## src/rtl/ps2_sudoku_cmd.sv

```systemverilog
// PS/2 set-2 keyboard front end: deserialises frames, checks framing/parity,
// tracks E0/F0 prefixes and emits one-cycle game-engine command strobes.
module ps2_sudoku_cmd #(
    parameter int unsigned TIMEOUT_CYCLES = 100000,
    parameter int unsigned SYNC_STAGES    = 2
) (
    input  logic       clk,
    input  logic       reset,
    input  logic       ps2_clk,
    input  logic       ps2_data,
    input  logic       engine_ready,
    output logic [3:0] cmd_number,
    output logic       cmd_up,
    output logic       cmd_down,
    output logic       cmd_left,
    output logic       cmd_right,
    output logic       cmd_enter,
    output logic       cmd_valid,
    output logic       frame_error
);
    localparam int unsigned TW = $clog2(TIMEOUT_CYCLES + 1);

    typedef enum logic [1:0] {DEC_IDLE, DEC_EXT, DEC_BRK, DEC_EXT_BRK} dec_state_e;

    logic [SYNC_STAGES-1:0] clk_sync_q, clk_sync_d;
    logic [SYNC_STAGES-1:0] data_sync_q, data_sync_d;
    logic                   clk_prev_q, clk_prev_d;
    logic [3:0]             bit_cnt_q, bit_cnt_d;
    logic [9:0]             shift_q, shift_d;
    logic [TW-1:0]          to_cnt_q, to_cnt_d;
    logic [7:0]             byte_q, byte_d;
    logic                   byte_valid_q, byte_valid_d;
    logic                   frame_error_q, frame_error_d;
    dec_state_e             state_q, state_d;
    logic [3:0]             cmd_number_q, cmd_number_d;
    logic                   cmd_up_q, cmd_up_d;
    logic                   cmd_down_q, cmd_down_d;
    logic                   cmd_left_q, cmd_left_d;
    logic                   cmd_right_q, cmd_right_d;
    logic                   cmd_enter_q, cmd_enter_d;
    logic                   cmd_valid_q, cmd_valid_d;

    logic fall;
    logic sdata;

    assign fall  = clk_prev_q & ~clk_sync_q[SYNC_STAGES-1];
    assign sdata = data_sync_q[SYNC_STAGES-1];

    always_comb begin
        clk_sync_d  = {clk_sync_q[SYNC_STAGES-2:0], ps2_clk};
        data_sync_d = {data_sync_q[SYNC_STAGES-2:0], ps2_data};
        clk_prev_d  = clk_sync_q[SYNC_STAGES-1];
    end

    // shift_q holds bits 0..9 (start, data LSB first, parity); stop is checked live
    always_comb begin
        bit_cnt_d     = bit_cnt_q;
        shift_d       = shift_q;
        to_cnt_d      = to_cnt_q;
        byte_d        = byte_q;
        byte_valid_d  = 1'b0;
        frame_error_d = 1'b0;
        if (fall) begin
            to_cnt_d = '0;
            if (bit_cnt_q == 4'd10) begin
                bit_cnt_d = '0;
                if (!shift_q[0] && sdata && (^shift_q[9:1])) begin
                    byte_valid_d = 1'b1;
                    byte_d       = shift_q[8:1];
                end else begin
                    frame_error_d = 1'b1;
                end
            end else begin
                shift_d[bit_cnt_q] = sdata;
                bit_cnt_d          = bit_cnt_q + 4'd1;
            end
        end else if (bit_cnt_q != 4'd0) begin
            if (to_cnt_q == TW'(TIMEOUT_CYCLES - 1)) begin
                bit_cnt_d     = '0;
                to_cnt_d      = '0;
                frame_error_d = 1'b1;
            end else begin
                to_cnt_d = to_cnt_q + TW'(1);
            end
        end
    end

    always_comb begin
        logic       dec_norm;
        logic       dec_ext;
        logic [3:0] num;
        logic [4:0] dirs;   // {up, down, left, right, enter}
        state_d  = state_q;
        dec_norm = 1'b0;
        dec_ext  = 1'b0;
        num      = 4'd0;
        dirs     = 5'b0;
        if (frame_error_q) begin
            state_d = DEC_IDLE;
        end else if (byte_valid_q) begin
            case (state_q)
                DEC_IDLE: begin
                    if (byte_q == 8'hE0)      state_d = DEC_EXT;
                    else if (byte_q == 8'hF0) state_d = DEC_BRK;
                    else                      dec_norm = 1'b1;
                end
                DEC_EXT: begin
                    if (byte_q == 8'hF0) begin
                        state_d = DEC_EXT_BRK;
                    end else if (byte_q != 8'hE0) begin
                        dec_ext = 1'b1;
                        state_d = DEC_IDLE;
                    end
                end
                default: state_d = DEC_IDLE;
            endcase
        end
        if (dec_norm) begin
            case (byte_q)
                8'h16, 8'h69: num = 4'd1;
                8'h1E, 8'h72: num = 4'd2;
                8'h26, 8'h7A: num = 4'd3;
                8'h25, 8'h6B: num = 4'd4;
                8'h2E, 8'h73: num = 4'd5;
                8'h36, 8'h74: num = 4'd6;
                8'h3D, 8'h6C: num = 4'd7;
                8'h3E, 8'h75: num = 4'd8;
                8'h46, 8'h7D: num = 4'd9;
                8'h5A:        dirs = 5'b00001;
                default:      num = 4'd0;
            endcase
        end
        if (dec_ext) begin
            case (byte_q)
                8'h75:   dirs = 5'b10000;
                8'h72:   dirs = 5'b01000;
                8'h6B:   dirs = 5'b00100;
                8'h74:   dirs = 5'b00010;
                8'h5A:   dirs = 5'b00001;
                default: dirs = 5'b00000;
            endcase
        end
        cmd_valid_d  = engine_ready && ((num != 4'd0) || (dirs != 5'b0));
        cmd_number_d = cmd_valid_d ? num : 4'd0;
        cmd_up_d     = cmd_valid_d & dirs[4];
        cmd_down_d   = cmd_valid_d & dirs[3];
        cmd_left_d   = cmd_valid_d & dirs[2];
        cmd_right_d  = cmd_valid_d & dirs[1];
        cmd_enter_d  = cmd_valid_d & dirs[0];
    end

    always_ff @(posedge clk) begin
        if (reset) begin
            clk_sync_q    <= '1;
            data_sync_q   <= '1;
            clk_prev_q    <= 1'b1;
            bit_cnt_q     <= '0;
            shift_q       <= '0;
            to_cnt_q      <= '0;
            byte_q        <= '0;
            byte_valid_q  <= 1'b0;
            frame_error_q <= 1'b0;
            state_q       <= DEC_IDLE;
            cmd_number_q  <= '0;
            cmd_up_q      <= 1'b0;
            cmd_down_q    <= 1'b0;
            cmd_left_q    <= 1'b0;
            cmd_right_q   <= 1'b0;
            cmd_enter_q   <= 1'b0;
            cmd_valid_q   <= 1'b0;
        end else begin
            clk_sync_q    <= clk_sync_d;
            data_sync_q   <= data_sync_d;
            clk_prev_q    <= clk_prev_d;
            bit_cnt_q     <= bit_cnt_d;
            shift_q       <= shift_d;
            to_cnt_q      <= to_cnt_d;
            byte_q        <= byte_d;
            byte_valid_q  <= byte_valid_d;
            frame_error_q <= frame_error_d;
            state_q       <= state_d;
            cmd_number_q  <= cmd_number_d;
            cmd_up_q      <= cmd_up_d;
            cmd_down_q    <= cmd_down_d;
            cmd_left_q    <= cmd_left_d;
            cmd_right_q   <= cmd_right_d;
            cmd_enter_q   <= cmd_enter_d;
            cmd_valid_q   <= cmd_valid_d;
        end
    end

    assign cmd_number  = cmd_number_q;
    assign cmd_up      = cmd_up_q;
    assign cmd_down    = cmd_down_q;
    assign cmd_left    = cmd_left_q;
    assign cmd_right   = cmd_right_q;
    assign cmd_enter   = cmd_enter_q;
    assign cmd_valid   = cmd_valid_q;
    assign frame_error = frame_error_q;
endmodule
```

## config.mk

```make
export PLATFORM = ihp-sg13g2
export DESIGN_NAME = ps2_sudoku_cmd
export DESIGN_NICKNAME = d
export VERILOG_FILES = /design/src/rtl/ps2_sudoku_cmd.sv
export SDC_FILE = /design/constraint.sdc
export NUM_CORES = 1
export LEC_CHECK = 0
export BUFFER_PORTS_ARGS = -buffer_cell sg13g2_buf_2
export CORE_ASPECT_RATIO = 1.25
export CORE_MARGIN = 18
export CORE_UTILIZATION = 45
export DETAILED_ROUTE_END_ITERATION = 6
export PLACE_DENSITY_LB_ADDON = 0.2
export REMOVE_ABC_BUFFERS = 1
export SKIP_LAST_GASP = 1
export SLEW_MARGIN = 20
export SYNTH_ARGS = -nofsm -noshare
export SYNTH_HDL_FRONTEND = slang
export SYNTH_SLANG_ARGS = --single-unit
export TNS_END_PERCENT = 50
```

## constraint.sdc

```tcl
create_clock -name clk -period 1.7 [get_ports clk]
set_input_delay 0.085 -clock clk [delete_from_list [all_inputs] [get_ports clk]]
set_output_delay 0.085 -clock clk [all_outputs]
set_load 0.005 [all_outputs]
```

Yosys cells after proc, flatten, opt, wreduce, memory -nomap -nowiden
Cells that the tools add are included.

operators by class
  add/sub/neg operators = 2
  $mul = 0
  div/mod/pow operators = 0
  order comparisons = 2
  equality and inequality tests = 27
  shift-type cells = 0
  mux-type cells = 35
  bitwise gates (word level) = 10
  reductions and logical operators = 30

operators by type and width
  kind                                                  number
  equality test 8 x 7 -> 1 bit (second input constant)  11
  equality test 8 x 6 -> 1 bit (second input constant)  6
  one-hot mux 4 bit (9 select lines)                    1
  one-hot mux 5 bit (5 select lines)                    1
  OR reduction 2 bit                                    12
  2-to-1 mux 4 bit                                      5
  2-to-1 mux 1 bit                                      19
  adder 17 x 1 -> 17 bit (second input constant)        1
  equality test 17 bit (second input constant)          1
  2-to-1 mux 17 bit                                     1
  equality test 8 x 5 -> 1 bit (second input constant)  2
  equality test 8 bit (second input constant)           2
  bitwise mux 10 bit                                    1
  parity 9 bit                                          1
  2-to-1 mux 2 bit                                      4
  != test 8 bit (second input constant)                 1
  nonzero test 4 bit                                    2
  bitwise AND 1 bit                                     6
  != test 3 bit (second input constant)                 2
  AND reduction 3 bit                                   2
  < comparator 4 x 5 -> 1 bit (second input constant)   1
  2-to-1 mux 5 bit                                      1
  nonzero test 5 bit                                    1
  adder 4 x 1 -> 4 bit (second input constant)          1
  13 further kinds                                      21

word-level totals
  register bits = 58
  latch bits = 0
  RAM bits = 0
  bits in read-only memories = 0
  bits of input ports = 5
  word-level logic and storage cells = 123
  memories = 0

Depth between registers and ports, before layout
Gate-level depths: netlist of run 1.

  depth after elaboration = 13
  gate-level depth with buffers = 8
  gate-level depth less buffers = 6

Worst setup path before layout of run 1
No wires, ideal clock.

  path kind = reg-to-reg
  start point = register bit_cnt_q[2]
  end point = register byte_q[6]
  arrival time = 1.050 ns
  data required time = 1.576 ns
  setup slack = 0.525 ns
  stages on the path, launching flop included = 9
  path buffers = 2
  clock period less this slack = 1.175 ns
  cell sequence = dfrbpq_1 > buf_8 > nand2b_2 > nor4_2 > nand3b_1 > mux2_1 > buf_4 > mux2_1 > nor2b_1

on the way
  cells in the longest elaborated chain, start to end = 2

RTL lines
  item                           RTL line  source
  start: declaration             28        logic [3:0] bit_cnt_q, bit_cnt_d;
  start signal: assignment       175       bit_cnt_q <= bit_cnt_d;
  equality test 4 bit            65        if (bit_cnt_q == 4'd10) begin
  AND reduction 3 bit (no line)  n/a
  end signal: assignment         178       byte_q <= byte_d;
  end: declaration               31        logic [7:0] byte_q, byte_d;

No other way between the ends.
A chain may end at the register's enable or synchronous reset.

Worst setup path after layout of run 1
  start point = register bit_cnt_q[1]
  end point = register byte_q[5]

The elaborated chain is that of the path after synthesis.

==> results of run 1 <==
==> sequential cells by signal (all words and copies together), names as in the netlist, 2 cells and up <==
register and flops:
to_cnt_q 17, bit_cnt_q 4, byte_q 8, data_sync_q 2
state_q 2, cmd_number 4, shift_q 10, clk_sync_q 2
==> logic make-up (layout without fill, tap and decap cells) <==
| family | count (synthesis) | count (layout) | synth area share, % |
|---|---|---|---|
| and+or+nand+nor | 177 | 177 | 28.6 |
| DFF | 58 | 58 | 49.0 |
| buffers and inverters | 30 | 72 | 4.35 |
| AOI/OAI and AO/OA | 29 | 29 | 4.97 |
| xor gates and xnor gates | 28 | 28 | 7.01 |
| muxes | 19 | 19 | 5.94 |
| other | 1 | 58 | 0.125 |
==> power by group through the flow <==
| stage | clock network [mW] | logic [mW] | registers [mW] |
|---|---|---|---|
| detailed placement | 0 | 0.0519 | 1.87 |
| global route | 1.20 | 0.0669 | 1.85 |
| CTS | 1.14 | 0.0563 | 1.85 |
| floorplan | 0 | 0.0335 | 1.87 |
| finish | 1.11 | 0.0575 | 1.85 |
| global placement | 0 | 0.0515 | 1.87 |
==> cells in the mapped netlist, types with 4 or more instances <==
master            n
sg13g2_o21ai_1   11
sg13g2_and4_1     5
sg13g2_inv_1     10
sg13g2_nor4_1    11
sg13g2_nand4_1    7
sg13g2_dfrbpq_1  58
sg13g2_nand2_1   21
sg13g2_xor2_1    11
sg13g2_xnor2_1   17
sg13g2_nor3_1    10
sg13g2_nor2_1    36
sg13g2_mux2_1    19
sg13g2_a21oi_1   10
sg13g2_nand3_1   16
sg13g2_and3_1     5
sg13g2_nand2b_1   8
sg13g2_or2_1      9
sg13g2_nor2b_1   31
sg13g2_a22oi_1    4
sg13g2_buf_1     13
sg13g2_nand3b_1   4
==> final cells by class <==
class	instances	share of cell area (%)
inverters	10	0.803
tie cells	58	6.21
repair buffers	39	4.98
clock buffers	17	5.78
clock inverters	6	0.482
multi-input cells	253	39.8
flip-flops and latches	58	41.9
==> worst max-delay path, cell delays in order, from the launching register on <==
cell and delay, ps:
sg13g2_dfrbpq_1 250, sg13g2_inv_1 150, sg13g2_nor4_2 200, sg13g2_nand3b_1 130, sg13g2_mux2_1 230, sg13g2_buf_1 140, sg13g2_mux2_1 140, sg13g2_nor2b_1 80
==> per-layer routing <==
layer,GRT usage (%),wire length (µm),share of wire [%],up-vias
Metal4,0,361,4.2,0
Metal3,8.25,3420,39,75
Metal2,16.6,4890,56,1070
Metal1,-,-,-,1359
Metal5,0,0,0,-
==> metrics by stage <==
stage / hold WS (ps) / worst slack, ps / power, mW
3_3_place_gp: 253 / 327 / 1.92
4_1_cts: 2.30 / 275 / 3.04
3_5_place_dp: 253 / 285 / 1.92
5_1_grt: 8.92 / 134 / 3.12
2_1_floorplan: 138 / 487 / 1.90
6_report: 1.95 / 262 / 3.02
==> repair_timing <==
item                                    4_1_cts  5_1_grt
hold buffers                                  3        0
endpoints found under the setup margin        0        0
setup buffers                                 0        0
endpoints found under the hold margin         4        0
==> worst paths after layout <==
path / startpoint / end / slack, ps / depth (start not counted)
max: bit_cnt_q[1] / byte_q[5] / 260 / 7
min: engine_ready / cmd_enter / 2 / 3
max reg2reg: bit_cnt_q[1] / byte_q[5] / 260 / 7
min reg2reg: clk_sync_q[0] / clk_sync_q[1] / 290 / 1
==> qor.txt, run 1 <==
===============================================================================================
Result of the run ................................................................ complete, but fails checks
Failing checks ................................................................... max-fanout violations
Overflow left after global routing ...............................................            0
Int Pwr ..........................................................................      2.58 mW
Tapcell Cnt ......................................................................            0
Largest net degree at the start of global routing ................................           17
Final Non-Filler Cells ...........................................................          441
Final-layout setup total negative slack ..........................................         0 ps
RSZ-0062 raised after global routing .............................................        false
Clock Root Buffer ................................................................ sg13g2_buf_4
Worst Setup Start Kind ...........................................................         flop
Highest-count cells in the layout ignoring fill and taps ......................... 58 x sg13g2_dfrbpq_1, 58 x sg13g2_tiehi, 36 x sg13g2_nor2_1
Total via count in the routed design .............................................         2504
Worst-margin pin slew ............................................................       280 ps
Initial antenna violation count ..................................................            0
Flop pwr share ...................................................................        61.3%
Insertion delay of the later-clocked pin in the worst-skew pair ..................       330 ps
Cell area after technology mapping ...............................................     5800 µm²
Io pins ..........................................................................           16
Layout area overhead .............................................................        16.9%
Path category of the worst min-delay check .......................................       in2reg
Maximum clock path buffer count ..................................................            2
Cell accounting for the most synthesized area .................................... sg13g2_dfrbpq_1
Combinational fraction of design power ...........................................         1.9%
GRT Resource Usage Total .........................................................        5.91%
Timing-limited maximum frequency .................................................    0.695 GHz
CTS-repair resized insts .........................................................            0
Share of cells above drive strength 1 ............................................        8.39%
Gate count of the mapped netlist .................................................          342
Top area cells in the synthesized netlist ........................................ sg13g2_dfrbpq_1 49%, sg13g2_mux2_1 5.9%, sg13g2_nor2b_1 4.8%
Post-route cell area .............................................................     6780 µm²
Number of placement rows .........................................................           33
Pins Over Slew Limit .............................................................            0
Tcrit/Tclk final .................................................................        84.6%
Worst setup path category ........................................................      reg2reg
Number of search-and-repair iterations in the first detailed-routing pass ........            4
Placer's final routability congestion estimate ...................................        0.459
Initial core utilization .........................................................        45.9%
Area occupied by multi-input gates ...............................................     2700 µm²
Remaining antenna violation count ................................................            0
Number of synthesized register bits ..............................................           58
Switching component of the power .................................................       436 µW
Hold violation count in the final report .........................................            0
Main flop type after synthesis ................................................... sg13g2_dfrbpq_1
DRC viols ........................................................................            0
Mean Syn Cell Area ...............................................................     17.0 µm²
Violation count after the first detailed-routing iteration .......................          151
Slew headroom ....................................................................        88.8%
X dimension of the die ...........................................................       138 µm
Average vias per placed instance .................................................         5.68
Portion of synthesized cell area occupied by the leading cell type ...............        49.0%
Number of instances in the placed design .........................................          415
Number of clock sinks ............................................................           58
Share of power burned in the clock network .......................................        36.8%
H-Tree Depth .....................................................................            4
Dpl cell area ....................................................................     6310 µm²
Core Util, Final .................................................................        53.7%
Area inside the core boundary ....................................................    12600 µm²
Detail Placement HPWL ............................................................      6.68 mm
Fill cell instance count of the final layout .....................................          720
Net switching fraction of the power ..............................................        14.4%
NumNets Final ....................................................................          442
Final critical path time including I/O delays and setup ..........................      1440 ps
CP arrival .......................................................................      1640 ps
First-pass GRT wire length .......................................................      14.8 mm
Critical Path Sink Type ..........................................................         flop
Warnings from Yosys ..............................................................            1
PD cells .........................................................................   445 nW/µm²
Number of max-fanout violations in the final report ..............................            1
Clock tree from TritonCTS ........................................................         done
Number of buffers inserted during clock tree synthesis ...........................           17
Setup clock skew after layout ....................................................      2.50 ps
Number of maximum-capacitance violations .........................................            0
Vias in the first global route ...................................................         2455
Total setup violations reported at the end of the flow ...........................            0
Worst EP required ................................................................      1900 ps
Count of buffers inserted at the top-level ports .................................           15
CP Max Fanout ....................................................................            7
Floorplan die area ...............................................................    22400 µm²
Reported leakage power ...........................................................       393 nW
Wire length per cell after detailed routing ......................................      19.7 µm
Yosys cell types .................................................................           34
Sequential element share of the synthesized area .................................        49.0%
Peak supply drop .................................................................      5320 µV
Sum of routed wire length over all layers ........................................      8.67 mm
Vertical die dimension ...........................................................       163 µm
Sequential cell area .............................................................     2840 µm²
Total inserted antenna cells .....................................................            0
Clock input transition at the sequential cells of the worst setup and hold paths .        30 ps
===============================================================================================
(Power assumes the default switching activity.)
==> inputs of run 2 (changes only) <==
==> constraint.sdc (replaced) <==
create_clock -name clk -period 1.36 [get_ports clk]
set_input_delay 0.068 -clock clk [delete_from_list [all_inputs] [get_ports clk]]
set_output_delay 0.068 -clock clk [all_outputs]
set_load 0.005 [all_outputs]
==> run 2 against run 1 <==
The flow still finishes with violations (max-fanout violations). First-iteration DRC count grew 15%. Cell area grew 2.7%. Combinational power grew 34%. Sequential cell count is the same. Register-to-register slack lost 150 ps. Die area is the same. Sequential share of layout area shrank 1.1 points. Non-clock buffer count grew 22. Power grew 25%. Global-route usage grew 0.077 points. Critical path type unchanged. Critical endpoint is now byte_q[1]. Largest power group unchanged.
==> qor.txt, run 2 (synthesis results as in run 1) <==
===============================================================================================
Violation count after the first detailed-routing iteration .......................          173   was 151
Setup clock skew after layout ....................................................      2.43 ps   was 2.50 ps
Layout area overhead .............................................................        20.0%   was 16.9%
Reported leakage power ...........................................................       388 nW   was 393 nW
Largest net degree at the start of global routing ................................           17   unchanged
CP Max Fanout ....................................................................            3   was 7
Combinational fraction of design power ...........................................         2.0%   was 1.9%
RSZ-0062 raised after global routing .............................................         true   was false
Flop pwr share ...................................................................        61.2%   was 61.3%
Io pins ..........................................................................           16   unchanged
Vertical die dimension ...........................................................       163 µm   unchanged
Path category of the worst min-delay check .......................................       in2reg   unchanged
Share of power burned in the clock network .......................................        36.7%   was 36.8%
Initial core utilization .........................................................        45.9%   unchanged
Core Util, Final .................................................................        55.1%   was 53.7%
Total inserted antenna cells .....................................................            0   unchanged
GRT Resource Usage Total .........................................................        5.98%   was 5.91%
Clock Root Buffer ................................................................ sg13g2_buf_4   unchanged
NumNets Final ....................................................................          464   was 442
Worst setup path category ........................................................      reg2reg   unchanged
Clock tree from TritonCTS ........................................................         done   unchanged
Share of cells above drive strength 1 ............................................        8.86%   was 8.39%
Wire length per cell after detailed routing ......................................      19.3 µm   was 19.7 µm
Highest-count cells in the layout ignoring fill and taps ......................... 58 x sg13g2_dfrbpq_1, 58 x sg13g2_tiehi, 38 x sg13g2_buf_1   was 58 x sg13g2_dfrbpq_1, 58 x sg13g2_tiehi, 36 x sg13g2_nor2_1
Maximum clock path buffer count ..................................................            2   unchanged
Tcrit/Tclk final .................................................................        91.9%   was 84.6%
Clock input transition at the sequential cells of the worst setup and hold paths .        30 ps   about the same
Post-layout power ................................................................      3.78 mW   was 3.02 mW
Total via count in the routed design .............................................         2570   was 2504
Flip-flop count of the largest register, all copies and words added ..............           17   unchanged
H-Tree Depth .....................................................................            4   unchanged
Worst Setup Start Kind ...........................................................         flop   unchanged
Remaining antenna violation count ................................................            0   unchanged
Number of clock sinks ............................................................           58   unchanged
Number of search-and-repair iterations in the first detailed-routing pass ........            4   unchanged
Largest registers ................................................................ to_cnt_q x17, shift_q x10, byte_q x8   unchanged
Detail Placement HPWL ............................................................      6.90 mm   was 6.68 mm
Floorplan die area ...............................................................    22400 µm²   unchanged
Vias in the first global route ...................................................         2497   was 2455
Worst-margin pin slew ............................................................       242 ps   was 280 ps
Tapcell Cnt ......................................................................            0   unchanged
PD cells .........................................................................   543 nW/µm²   was 445 nW/µm²
Final critical path time including I/O delays and setup ..........................      1250 ps   was 1440 ps
Int Pwr ..........................................................................      3.23 mW   was 2.58 mW
Count of buffers inserted at the top-level ports .................................           15   unchanged
Sum of routed wire length over all layers ........................................      8.92 mm   was 8.67 mm
DRC viols ........................................................................            0   unchanged
Average vias per placed instance .................................................         5.55   was 5.68
Insertion delay of the later-clocked pin in the worst-skew pair ..................       330 ps   about the same
Result of the run ................................................................ complete, but fails checks   unchanged
Number of max-fanout violations in the final report ..............................            1   unchanged
CP arrival .......................................................................      1450 ps   was 1640 ps
Hold violation count in the final report .........................................            0   unchanged
Failing checks ................................................................... max-fanout violations   unchanged
Worst EP required ................................................................      1560 ps   was 1900 ps
Placer's final routability congestion estimate ...................................        0.458   was 0.459
Initial antenna violation count ..................................................            0   unchanged
Number of buffers inserted during clock tree synthesis ...........................           17   unchanged
Number of maximum-capacitance violations .........................................            0   unchanged
Peak supply drop .................................................................      8610 µV   was 5320 µV
Slew headroom ....................................................................        90.3%   was 88.8%
Area inside the core boundary ....................................................    12600 µm²   unchanged
X dimension of the die ...........................................................       138 µm   unchanged
Pins Over Slew Limit .............................................................            0   unchanged
Number of placement rows .........................................................           33   unchanged
Switching component of the power .................................................       544 µW   was 436 µW
Net switching fraction of the power ..............................................        14.4%   about the same
First-pass GRT wire length .......................................................      15.1 mm   was 14.8 mm
Top register by number of flip-flops .............................................     to_cnt_q   unchanged
Critical Path Sink Type ..........................................................         flop   unchanged
Timing-limited maximum frequency .................................................    0.800 GHz   was 0.695 GHz
Overflow left after global routing ...............................................            0   unchanged
Total setup violations reported at the end of the flow ...........................            0   unchanged
Hold WS ..........................................................................       249 ps   was 1.95 ps
===============================================================================================
[run 2: repair_timing]
item	CTS	global route
hold buffers	4	0
setup buffers	0	5
setup endpoints to repair	0	6
hold endpoints to repair	7	0
resized for setup	0	1
[run 2: area by class of cell]
type                    instances  area, µm²
clock buffers                  17        392
clock inverters                 6       32.7
fillers                       698       5670
inverters                      10       54.4
multi-input cells             253       2700
flip-flops and latches         58       2840
tie cells                      58        421
repair buffers                 61        519
[run 2: per-layer routing]
layer | vias up | wire length, µm | track usage (%)
Metal5 | - | 0 | 0
Metal3 | 77 | 3400 | 7.97
Metal1 | 1397 | - | -
Metal2 | 1096 | 5150 | 17.3
Metal4 | 0 | 364 | 0
[run 2: per-stage QoR]
stage          instance area, µm²  TNS, ps  std cells  worst slack, ps
2_1_floorplan                6020        0        379              147
5_1_grt                      6960    -6.38        463            -6.38
3_5_place_dp                 6430        0        431             94.7
4_1_cts                      6920        0        458             79.6
3_3_place_gp                 6430        0        431             79.2
6_report                     6960        0        463              111
[run 2: worst paths after layout]
kind	startpoint	cells past startpoint	to	slack (ps)
max	bit_cnt_q[2]	7	byte_q[1]	110
min	reset	3	shift_q[1]	250
max reg2reg	bit_cnt_q[2]	7	byte_q[1]	110
min reg2reg	data_sync_q[0]	1	data_sync_q[1]	280
[run 2: power groups by stage]
stage | Clock, mW | Combinational [mW] | Sequential (mW)
after floorplan | 0 | 0.0419 | 2.34
after detailed placement | 0 | 0.0683 | 2.34
after global routing | 1.51 | 0.0885 | 2.31
after CTS | 1.42 | 0.0753 | 2.31
after global placement | 0 | 0.0675 | 2.33
final | 1.39 | 0.0769 | 2.31
[run 2: worst max-delay path, cell delays in order (launching register included)]
cell	delay, ps
sg13g2_dfrbpq_1	190
sg13g2_nand2b_2	120
sg13g2_nor4_2	200
sg13g2_nand3_1	140
sg13g2_mux2_1	150
sg13g2_buf_1	100
sg13g2_mux2_1	140
sg13g2_nor2b_1	90
==> inputs of run 3 (changes only) <==
--- a/config.mk
+++ b/config.mk
@@ -5,6 +5,7 @@
 export SDC_FILE = /design/constraint.sdc
 export NUM_CORES = 1
 export LEC_CHECK = 0
+export ABC_AREA = 1
 export BUFFER_PORTS_ARGS = -buffer_cell sg13g2_buf_2
 export CORE_ASPECT_RATIO = 1.25
 export CORE_MARGIN = 18
==> run 3 against run 2 <==
The run still ends with max-fanout violations unresolved. Largest power group unchanged. First-iteration DRC count fell by 8.1%. Utilization up 3.7 points. Clock skew up 2.7 ps. Power rose by 0.48%. Clock power about the same. Fmax fell by 6.6%. Final cell count rose by 12%. Synthesized cell count grew 9.9%. Critical endpoint is now to_cnt_q[16].
==> qor.txt, run 3 <==
===============================================================================================
Post-layout power ................................................................      3.79 mW   was 3.78 mW
Number of placement rows .........................................................           32   was 33
Tapcell Cnt ......................................................................            0   unchanged
Insertion delay of the later-clocked pin in the worst-skew pair ..................       330 ps   about the same
CP Max Fanout ....................................................................            4   was 3
Final WS setup ...................................................................      22.7 ps   was 111 ps
Cell area after technology mapping ...............................................     5510 µm²   was 5800 µm²
Timing-limited maximum frequency .................................................    0.748 GHz   was 0.800 GHz
Top register by number of flip-flops .............................................     to_cnt_q   unchanged
Most common cell after layout, fill and taps aside ............................... sg13g2_tiehi
Warnings from Yosys ..............................................................            1   unchanged
Area occupied by multi-input gates ...............................................     2400 µm²   was 2700 µm²
Worst setup path category ........................................................      reg2reg   unchanged
Hold violation count in the final report .........................................            0   unchanged
Post-route cell area .............................................................     6990 µm²   was 6960 µm²
Top cells by instance count after synthesis ...................................... 58 x sg13g2_dfrbpq_1, 56 x sg13g2_nand2_1, 52 x sg13g2_inv_1   was 58 x sg13g2_dfrbpq_1, 36 x sg13g2_nor2_1, 31 x sg13g2_nor2b_1
X dimension of the die ...........................................................       135 µm   was 138 µm
Largest net degree at the start of global routing ................................           17   unchanged
Sum of routed wire length over all layers ........................................      8.84 mm   was 8.92 mm
Cell accounting for the most synthesized area .................................... sg13g2_dfrbpq_1   unchanged
Number of buffers inserted during clock tree synthesis ...........................           17   unchanged
Worst-margin pin slew ............................................................       231 ps   was 242 ps
Path category of the worst min-delay check .......................................       in2reg   unchanged
Reported leakage power ...........................................................       335 nW   was 388 nW
Placer's final routability congestion estimate ...................................        0.451   was 0.458
CP arrival .......................................................................      1550 ps   was 1450 ps
Layout area overhead .............................................................        27.0%   was 20.0%
Remaining antenna violation count ................................................            0   unchanged
Hold WS ..........................................................................       258 ps   was 249 ps
Total setup violations reported at the end of the flow ...........................            0   unchanged
Tcrit/Tclk final .................................................................        98.3%   was 91.9%
H-Tree Depth .....................................................................            4   unchanged
Worst EP required ................................................................      1570 ps   was 1560 ps
Maximum clock path buffer count ..................................................            2   unchanged
Yosys cell types .................................................................           28   was 34
Worst Setup Slack post-DPL .......................................................      17.6 ps   was 94.7 ps
Peak supply drop .................................................................      5010 µV   was 8610 µV
Pins Over Slew Limit .............................................................            0   unchanged
Result of the run ................................................................ complete, but fails checks   unchanged
Total via count in the routed design .............................................         2683   was 2570
Floorplan die area ...............................................................    21500 µm²   was 22400 µm²
NumNets Final ....................................................................          518   was 464
GRT Resource Usage Total .........................................................        5.93%   was 5.98%
Main flop type after synthesis ................................................... sg13g2_dfrbpq_1   unchanged
Area inside the core boundary ....................................................    11900 µm²   was 12600 µm²
Sequential cell area .............................................................     2870 µm²   was 2840 µm²
Largest registers ................................................................ to_cnt_q x17, shift_q x10, byte_q x8   unchanged
Initial antenna violation count ..................................................            0   unchanged
Fill cell instance count of the final layout .....................................          675   was 698
Slew headroom ....................................................................        90.8%   was 90.3%
Violation count after the first detailed-routing iteration .......................          159   was 173
Sequential element share of the synthesized area .................................        51.6%   was 49.0%
Final critical path time including I/O delays and setup ..........................      1340 ps   was 1250 ps
Count of buffers inserted at the top-level ports .................................           15   unchanged
Most frequent cell after synthesis ............................................... sg13g2_dfrbpq_1   unchanged
Average vias per placed instance .................................................         5.19   was 5.55
Clock tree from TritonCTS ........................................................         done   unchanged
Clock Root Buffer ................................................................ sg13g2_buf_4   unchanged
DRC viols ........................................................................            0   unchanged
Setup clock skew after layout ....................................................      5.08 ps   was 2.43 ps
Number of max-fanout violations in the final report ..............................            1   unchanged
Portion of synthesized cell area occupied by the leading cell type ...............        51.6%   was 49.0%
Failing checks ................................................................... max-fanout violations   unchanged
Io pins ..........................................................................           16   unchanged
Worst Setup Start Kind ...........................................................         flop   unchanged
RSZ-0062 raised after global routing .............................................         true   unchanged
Wire length per cell after detailed routing ......................................      17.1 µm   was 19.3 µm
Share of cells above drive strength 1 ............................................        19.5%   was 8.86%
Flip-flop count of the largest register, all copies and words added ..............           17   unchanged
Initial core utilization .........................................................        46.3%   was 45.9%
Vias in the first global route ...................................................         2540   was 2497
Mean Syn Cell Area ...............................................................     14.6 µm²   was 17.0 µm²
Overflow left after global routing ...............................................            0   unchanged
Number of search-and-repair iterations in the first detailed-routing pass ........            4   unchanged
Number of clock sinks ............................................................           58   unchanged
PD cells .........................................................................   543 nW/µm²   about the same
First-pass GRT wire length .......................................................      14.2 mm   was 15.1 mm
Dpl cell area ....................................................................     6170 µm²   was 6430 µm²
Clock input transition at the sequential cells of the worst setup and hold paths .        30 ps   about the same
Top area cells in the synthesized netlist ........................................ sg13g2_dfrbpq_1 52%, sg13g2_nand2_1 7.4%, sg13g2_nor2_1 6.3%   was sg13g2_dfrbpq_1 49%, sg13g2_mux2_1 5.9%, sg13g2_nor2b_1 4.8%
Highest-count cells in the layout ignoring fill and taps ......................... 58 x sg13g2_tiehi, 54 x sg13g2_inv_1, 49 x sg13g2_nand2_1   was 58 x sg13g2_dfrbpq_1, 58 x sg13g2_tiehi, 38 x sg13g2_buf_1
Final Non-Filler Cells ...........................................................          517   was 463
Total inserted antenna cells .....................................................            0   unchanged
Vertical die dimension ...........................................................       160 µm   was 163 µm
Number of maximum-capacitance violations .........................................            0   unchanged
Number of instances in the placed design .........................................          465   was 431
Number of synthesized register bits ..............................................           58   unchanged
Gate count of the mapped netlist .................................................          376   was 342
Critical Path Sink Type ..........................................................         flop   unchanged
Detail Placement HPWL ............................................................      6.62 mm   was 6.90 mm
===============================================================================================
[run 3: cell count changes in the layout (fill, tap and decap cells not counted), moves of 11 or more]
cell             change
sg13g2_nand2_2      +16
sg13g2_dfrbpq_1     -17
sg13g2_nor2b_1      -27
sg13g2_nand2_1      +28
sg13g2_o21ai_1      +11
sg13g2_nor3_1       +19
sg13g2_dfrbpq_2     +17
sg13g2_mux2_1       -19
sg13g2_a21oi_1      +13
sg13g2_inv_1        +38
sg13g2_xor2_1       -11
[run 3: cell families after synthesis]
| logic type | Yosys count | share of synthesized area, % |
|---|---|---|
| AO/OA/AOI/OAI | 51 | 8.83 |
| AND/OR/NAND/NOR | 196 | 30.6 |
| buffers and inverters | 61 | 6.49 |
| XOR/XNOR | 9 | 2.37 |
| other | 1 | 0.132 |
| flip-flops | 58 | 51.6 |
[run 3: path summary, 6_finish.rpt]
path	from	slack [ps]	endpoint	cells past startpoint
worst min-delay path	reset	260	shift_q[0]	3
worst max-delay path	bit_cnt_q[3]	20	to_cnt_q[16]	11
worst min register to register	clk_sync_q[0]	270	clk_sync_q[1]	1
worst max register to register	bit_cnt_q[3]	20	to_cnt_q[16]	11
[run 3: power by group]
group          total, mW  switching [mW]  internal, mW
registers           2.31         0.00379          2.31
logic             0.0892          0.0603        0.0288
clock network       1.39           0.493         0.898
[run 3: what timing repair did]
item | 4_1_cts | 5_1_grt
setup buffers | 0 | 25
hold endpoints to repair | 7 | 0
hold buffers | 4 | 0
resized for setup | 0 | 42
endpoints found under the setup margin | 0 | 23
[run 3: final cells by class]
cell class                      instances  share of cell area, %
Timing Repair Buffer                   68                   8.15
Multi-Input combinational cell        256                   34.3
Clock inverter                          6                  0.467
Sequential cell                        58                   41.1
Clock buffer                           17                   5.60
Tie cell                               58                   6.02
Inverter                               54                   4.36
[run 3: per-layer routing]
layer | global-route usage (%) | vias up | wire length [µm]
Metal5 | 0 | - | 0
Metal4 | 0.148 | 0 | 386
Metal3 | 8.29 | 67 | 3240
Metal2 | 16.1 | 1131 | 5220
Metal1 | - | 1485 | -
[run 3: through the flow]
stage / utilization [%] / setup TNS (ps)
floorplan: - / 0
global placement: 51.9 / 0
detailed placement: 51.9 / 0
CTS: 56.0 / 0
global route: 58.8 / -810
finish: 58.8 / 0
[run 3: critical path: stages (launching register included)]
cell and delay (ps):
sg13g2_dfrbpq_2 190, sg13g2_nor2_2 50, sg13g2_nand2_2 50, sg13g2_nand2_2 50, sg13g2_nor3_2 140, sg13g2_nand4_1 120
sg13g2_buf_2 110, sg13g2_nor3_2 150, sg13g2_nand4_1 180, sg13g2_nand2_1 70, sg13g2_nand2_1 50, sg13g2_nor2b_1 50
